===== src/rtl/mmff_cfg_pkg.sv =====
`default_nettype none
// ============================================================================
//  Module      : mmff_cfg_pkg
//  Description : Shared types and constants for the MMFF configuration chain
//                controller: FSM state encoding, CRC-8 parameters and a
//                single-bit CRC update helper.
//  Revision    : 1.0 - initial release
// ============================================================================
package mmff_cfg_pkg;

    // Width of one flip-flop mode select held in the chain.
    localparam int         MODE_W    = 4;

    // CRC-8, polynomial x^8+x^2+x+1, zero init, no reflection, no xorout.
    localparam logic [7:0] CRC8_POLY = 8'h07;
    localparam logic [7:0] CRC8_INIT = 8'h00;

    typedef enum logic [1:0] {
        ST_IDLE   = 2'd0,
        ST_LOAD   = 2'd1,
        ST_VERIFY = 2'd2,
        ST_DONE   = 2'd3
    } state_e;

    // Advance a serial CRC-8 by one input bit (MSB-first feedback form).
    function automatic logic [7:0] crc8_step(input logic [7:0] crc, input logic b);
        logic fb;
        fb = crc[7] ^ b;
        return {crc[6:0], 1'b0} ^ (fb ? CRC8_POLY : 8'h00);
    endfunction

endpackage
`default_nettype wire


===== src/rtl/mmff_cfg_chain_ctrl_crc8_serial.sv =====
`default_nettype none
// ============================================================================
//  Module      : crc8_serial
//  Description : One-bit-per-clock CRC-8 accumulator with synchronous clear
//                and enable. Clear takes priority over enable.
//  Revision    : 1.0 - initial release
// ============================================================================
module crc8_serial
    import mmff_cfg_pkg::*;
(
    input  logic       clk_i,
    input  logic       rst_i,
    input  logic       clr,
    input  logic       en,
    input  logic       bit_in,
    output logic [7:0] crc_o
);

    logic [7:0] crc_d;
    logic [7:0] crc_q;

    // Next CRC value: clear, consume one bit, or hold.
    always_comb begin
        crc_d = crc_q;
        if (clr) begin
            crc_d = CRC8_INIT;
        end else if (en) begin
            crc_d = crc8_step(crc_q, bit_in);
        end
    end

    // CRC register with synchronous reset.
    always_ff @(posedge clk_i) begin
        if (rst_i) begin
            crc_q <= CRC8_INIT;
        end else begin
            crc_q <= crc_d;
        end
    end

    assign crc_o = crc_q;

endmodule
`default_nettype wire


===== src/rtl/mmff_cfg_chain_ctrl.sv =====
`default_nettype none
// ============================================================================
//  Module      : mmff_cfg_chain_ctrl
//  Description : Loads a column CCFF chain from a word stream (LSB first),
//                then recirculates the chain once and compares a CRC-8 of
//                the recirculated bits with the CRC taken during load.
//  Revision    : 1.0 - initial release
// ============================================================================
module mmff_cfg_chain_ctrl
    import mmff_cfg_pkg::*;
#(
    parameter int CHAIN_LEN = 32,
    parameter int WORD_W    = 8
) (
    input  logic              clk_i,
    input  logic              rst_i,
    input  logic              start_i,
    input  logic [WORD_W-1:0] data_i,
    input  logic              data_valid_i,
    output logic              data_ready_o,
    output logic              ccff_head_o,
    output logic              ccff_shift_en_o,
    input  logic              ccff_tail_i,
    output logic              busy_o,
    output logic              done_o,
    output logic              err_o,
    output logic              cfg_locked_o
);

    localparam int NUM_WORDS = CHAIN_LEN / WORD_W;
    localparam int WC_W      = $clog2(NUM_WORDS + 1);
    localparam int BC_W      = $clog2(WORD_W + 1);
    localparam int VC_W      = $clog2(CHAIN_LEN + 1);

    localparam logic [WC_W-1:0] C_NUM_WORDS = WC_W'(NUM_WORDS);
    localparam logic [BC_W-1:0] C_WORD_W    = BC_W'(WORD_W);
    localparam logic [VC_W-1:0] C_CHAIN_LEN = VC_W'(CHAIN_LEN);

    state_e            state_q,      state_d;
    logic [WORD_W-1:0] buf_q,        buf_d;
    logic [BC_W-1:0]   bits_left_q,  bits_left_d;
    logic [WC_W-1:0]   words_left_q, words_left_d;
    logic [VC_W-1:0]   vcount_q,     vcount_d;
    logic              err_q,        err_d;
    logic              locked_q,     locked_d;

    logic              w_ready;
    logic              w_shift;
    logic              w_head;
    logic              w_done;
    logic              w_crc_l_clr;
    logic              w_crc_v_clr;
    logic              w_crc_v_en;
    logic [7:0]        w_crc_l;
    logic [7:0]        w_crc_v;

    // Next-state, datapath and output decode for the load/verify sequence.
    always_comb begin
        state_d      = state_q;
        buf_d        = buf_q;
        bits_left_d  = bits_left_q;
        words_left_d = words_left_q;
        vcount_d     = vcount_q;
        err_d        = err_q;
        locked_d     = locked_q;
        w_ready      = 1'b0;
        w_shift      = 1'b0;
        w_head       = 1'b0;
        w_done       = 1'b0;
        w_crc_l_clr  = 1'b0;
        w_crc_v_clr  = 1'b0;
        w_crc_v_en   = 1'b0;

        case (state_q)
            ST_IDLE: begin
                if (start_i) begin
                    state_d      = ST_LOAD;
                    err_d        = 1'b0;
                    locked_d     = 1'b0;
                    w_crc_l_clr  = 1'b1;
                    words_left_d = C_NUM_WORDS;
                    bits_left_d  = '0;
                end
            end
            ST_LOAD: begin
                // Ready while the last bit of the current word is going out,
                // so consecutive words stream with no idle shift cycle.
                w_ready = (bits_left_q <= BC_W'(1)) && (words_left_q != '0);
                w_shift = (bits_left_q != '0);
                w_head  = buf_q[0];
                if (w_shift) begin
                    buf_d       = buf_q >> 1;
                    bits_left_d = bits_left_q - 1'b1;
                end
                if (w_ready && data_valid_i) begin
                    buf_d        = data_i;
                    bits_left_d  = C_WORD_W;
                    words_left_d = words_left_q - 1'b1;
                end
                if (w_shift && (bits_left_q == BC_W'(1)) && (words_left_q == '0)) begin
                    state_d     = ST_VERIFY;
                    vcount_d    = C_CHAIN_LEN;
                    w_crc_v_clr = 1'b1;
                end
            end
            ST_VERIFY: begin
                // Tail fed back to head: a full lap leaves the chain unchanged.
                w_shift    = 1'b1;
                w_head     = ccff_tail_i;
                w_crc_v_en = 1'b1;
                vcount_d   = vcount_q - 1'b1;
                if (vcount_q == VC_W'(1)) begin
                    state_d = ST_DONE;
                end
            end
            ST_DONE: begin
                w_done = 1'b1;
                if (w_crc_v == w_crc_l) begin
                    locked_d = 1'b1;
                end else begin
                    err_d = 1'b1;
                end
                state_d = ST_IDLE;
            end
            default: begin
                state_d = ST_IDLE;
            end
        endcase
    end

    // Controller state and datapath registers.
    always_ff @(posedge clk_i) begin
        if (rst_i) begin
            state_q      <= ST_IDLE;
            buf_q        <= '0;
            bits_left_q  <= '0;
            words_left_q <= '0;
            vcount_q     <= '0;
            err_q        <= 1'b0;
            locked_q     <= 1'b0;
        end else begin
            state_q      <= state_d;
            buf_q        <= buf_d;
            bits_left_q  <= bits_left_d;
            words_left_q <= words_left_d;
            vcount_q     <= vcount_d;
            err_q        <= err_d;
            locked_q     <= locked_d;
        end
    end

    // CRC of the bits written into the chain head during load.
    crc8_serial u_crc_load (
        .clk_i  (clk_i),
        .rst_i  (rst_i),
        .clr    (w_crc_l_clr),
        .en     (w_shift && (state_q == ST_LOAD)),
        .bit_in (buf_q[0]),
        .crc_o  (w_crc_l)
    );

    // CRC of the bits read from the chain tail during recirculation.
    crc8_serial u_crc_verify (
        .clk_i  (clk_i),
        .rst_i  (rst_i),
        .clr    (w_crc_v_clr),
        .en     (w_crc_v_en),
        .bit_in (ccff_tail_i),
        .crc_o  (w_crc_v)
    );

    assign data_ready_o    = w_ready;
    assign ccff_head_o     = w_head;
    assign ccff_shift_en_o = w_shift;
    assign busy_o          = (state_q != ST_IDLE);
    assign done_o          = w_done;
    assign err_o           = err_q;
    assign cfg_locked_o    = locked_q;

endmodule
`default_nettype wire


===== config.mk =====
export PLATFORM = ihp-sg13g2
export DESIGN_NAME = mmff_cfg_chain_ctrl
export DESIGN_NICKNAME = d
export VERILOG_FILES = /design/src/rtl/mmff_cfg_pkg.sv /design/src/rtl/mmff_cfg_chain_ctrl_crc8_serial.sv /design/src/rtl/mmff_cfg_chain_ctrl.sv
export SDC_FILE = /design/constraint.sdc
export NUM_CORES = 1
export LEC_CHECK = 0
export BUFFER_PORTS_ARGS = -buffer_cell sg13g2_buf_4
export CAP_MARGIN = 30
export CORE_UTILIZATION = 59
export CTS_BUF_LIST = sg13g2_buf_16
export CTS_CLUSTER_DIAMETER = 200
export DETAILED_ROUTE_END_ITERATION = 6
export MAX_ROUTING_LAYER = Metal4
export PLACE_DENSITY = 0.86
export RECOVER_POWER = 50
export SYNTH_ARGS = -nofsm -noshare
export SYNTH_HDL_FRONTEND = slang
export SYNTH_HIERARCHICAL = 1
export SYNTH_SLANG_ARGS = --single-unit

===== constraint.sdc =====
create_clock -name clk_i -period 1.2 [get_ports clk_i]
set_input_delay 0.12 -clock clk_i [delete_from_list [all_inputs] [get_ports clk_i]]
set_output_delay 0.12 -clock clk_i [all_outputs]
set_load 0.02 [all_outputs]

==> key figures <==
Timing
  – Slew Limit Fails: 0
  – Slew margin rel.: 0.8827
  – Final TNS setup: 0 ns
  – Pins over their fanout limit: 0
  – Worst-Margin Slew: 0.2941 ns
  – RSZ-0062 raised after global routing: true
  – Period utilization: 0.9909
  – Endpoints failing setup: 0
  – Setup ws final: 0.01088 ns
  – Clk_skew: 0.002768 ns
  – Fmax: 0.8410 GHz
  – Crit path time final: 1.189 ns
  – Final hold viol count: 0

Worst setup path
  – Required @ worst endpoint: 1.22 ns
  – CP Launch Type: flip-flop
  – Crit end category: flip-flop
  – WP data arrival: 1.21 ns
  – CP max FO: 8
  – Critical path class: reg2reg

Clock tree
  – Cts bufs inserted: 9
  – Clock sink count: 41
  – Clk Tree Root Cell: buf_16
  – Hold_buf cts: 0
  – H-Tree Depth: 3
  – Clock insertion delay at the later pin of the skew report: 0.16 ns
  – Clock transition at path regs: 0.02 ns
  – Worst-case clock buffer depth: 2
  – CTS tree: done

Status
  – Status: finished, final reports clean

Placed design
  – Setup slack at placement: 0.005815 ns
  – # placed instances: 314
  – Input/output buffers: 19
  – Gpl congestion: 0.5873
  – Placed cell area: 4688 um^2
  – Hpwl dp: 5496 um

Global route
  – Antenna violations before repair: 0
  – First-pass GRT wire length: 11,790 um
  – Pin count of the biggest net entering global routing: 9
  – GR Overflow Total: 0
  – Global Route Usage Sum: 0.1065
  – Vias in the first global route: 1,952

Logic synthesis
  – Post-synth top area share: 0.4860
  – Cell Area, Synth: 4133 um^2
  – Commonest cells in the netlist: dfrbpq_1, a21oi_1, nand3_1, inv_1, nand2b_1
  – FF+latch count, synth: 41
  – Post-synthesis sequential area ratio: 0.4860
  – Mux cell area share after synthesis: 0.01449
  – Simple-gate share of the synthesized area: 0.2507
  – Top FF cell, synth: dfrbpq_1
  – Synthesized instance count: 251
  – Compound-gate portion of the synthesized area: 0.1290
  – Synth area leader: dfrbpq_1
  – Syn Area/Cell: 16.47 um^2
  – Synthesis Warnings: 5
  – Synth area leaders: dfrbpq_1, a21oi_1, nand3_1
  – Count leader, synth: dfrbpq_1
  – Largest family of logic cells by synthesized area: simple AND/OR/NAND/NOR gates
  – Synth cell types: 32
  – Xor/xnor share of the synthesized area: 0.04917

Floorplan
  – I/O pin cnt: 20
  – Die area: 14,090 um^2
  – Die height: 118.7 um
  – Starting density of the core: 0.6270
  – Die Wd: 118.7 um
  – Tap cell count: 0
  – Area of the core: 6592 um^2
  – FP Rows: 21

Drt
  – Metal2 Wirelength: 4231 um
  – Total number of vias: 2,044
  – Wire length on Metal3: 3165 um
  – Pre-Repair DR Iteration Count: 4
  – DRC viols: 0
  – Wirelength per Cell: 23.21 um
  – Wire length on Metal4: 471 um
  – DRT iter0 DRCs: 105
  – Top sig layer: Metal4
  – Total detailed-routing wirelength: 7867 um
  – Via density: 6.029
  – Post-DRT Antenna Nets: 0

Final layout
  – Fin util: 0.7952
  – Final cell count without fillers: 339
  – Layout area overhead: 26.82%
  – Share of post-route cells with drive strength above 1: 0.1504
  – Nets: 347
  – Ant diodes: 0
  – Fin area: 5242 um^2

Power
  – Pwr per Cell Area: 729.9 nW/um^2
  – Leakage power: 123.9 nW
  – Worst-case vdd ir drop: 0.005612 V

Hold path
  – Worst hold-check path type: in2reg

Run
  – Max Cap Viol: 0
## critical path, stage by stage (launching register included)
cell	delay, ns
dfrbpq_1	0.22
nor2b_2	0.14
buf_1	0.14
nand3_1	0.12
buf_1	0.16
a22oi_1	0.15
a221oi_1	0.12
## through the flow
stage / power [mW] / hold slack, ns
detailed placement: 2.229 / 0.2939
finish: 3.826 / 0.1395
floorplan: 2.152 / 0.2314
global route: 3.925 / 0.1354
CTS: 3.792 / 0.1272
global placement: 2.215 / 0.2939
## layer usage
metal | vias up | global-route usage
Metal5 | - | -
Metal2 | 893 | 0.1989
Metal4 | 0 | 0.004719
Metal1 | 1049 | -
Metal3 | 102 | 0.1135
## flip-flops by register name, summed over array words and instances, names as in the netlist
name,flops
u_crc_load/crc_o,8
bits_left_q,4
state_q,2
u_crc_verify/crc_o,8
words_left_q,3
buf_q,8
err_o,1
vcount_q,6
cfg_locked_o,1
## cell usage in the layout, fill, tap and decap left out, types with 11 or more instances in the layout
cell type	instances
tiehi	41
dfrbpq_1	38
a21oi_1	26
buf_1	25
inv_1	23
nand3_1	19
nand2b_1	15
buf_4	15
nand4_1	13
nand2_1	12
xor2_1	11
## cell type report
class / instances / area [um^2]
sequential: 41 / 2014
multi-input combinational: 175 / 1851
fill: 254 / 1350
timing repair buffer: 49 / 538.9
clock buffer: 9 / 408.2
tie: 41 / 297.6
inverter: 17 / 94.35
clock inverter: 7 / 38.10
## path summary, 6_finish.rpt
path                     from          end  slack (ns)  depth (start not counted)
setup / recovery   state_q[1]     buf_q[5]        0.01                          6
setup reg to reg   state_q[1]     buf_q[5]        0.01                          6
hold reg to reg   vcount_q[3]  vcount_q[3]        0.30                          2
hold / removal      data_i[7]     buf_q[7]        0.14                          3
## report_power, final
| part | internal [mW] | switching, mW |
|---|---|---|
| sequential | 1.92 | 0.0274 |
| clock | 1.11 | 0.447 |
| combinational | 0.150 | 0.179 |
| total | 3.17 | 0.653 |
## cells by family after synthesis
group	after synthesis
AND/OR/NAND/NOR	107
AO/OA/AOI/OAI	51
flip-flops	41
buffers and inverters	32
XOR/XNOR	14
multiplexers	3
other	3
## what timing repair did
| item | CTS | global route |
|---|---|---|
| endpoints found under the setup margin | 4 | 25 |
| pin swaps | 0 | 5 |
| resized for setup | 3 | 11 |
| setup buffers | 1 | 8 |
Power figures use the tool's default switching activity.
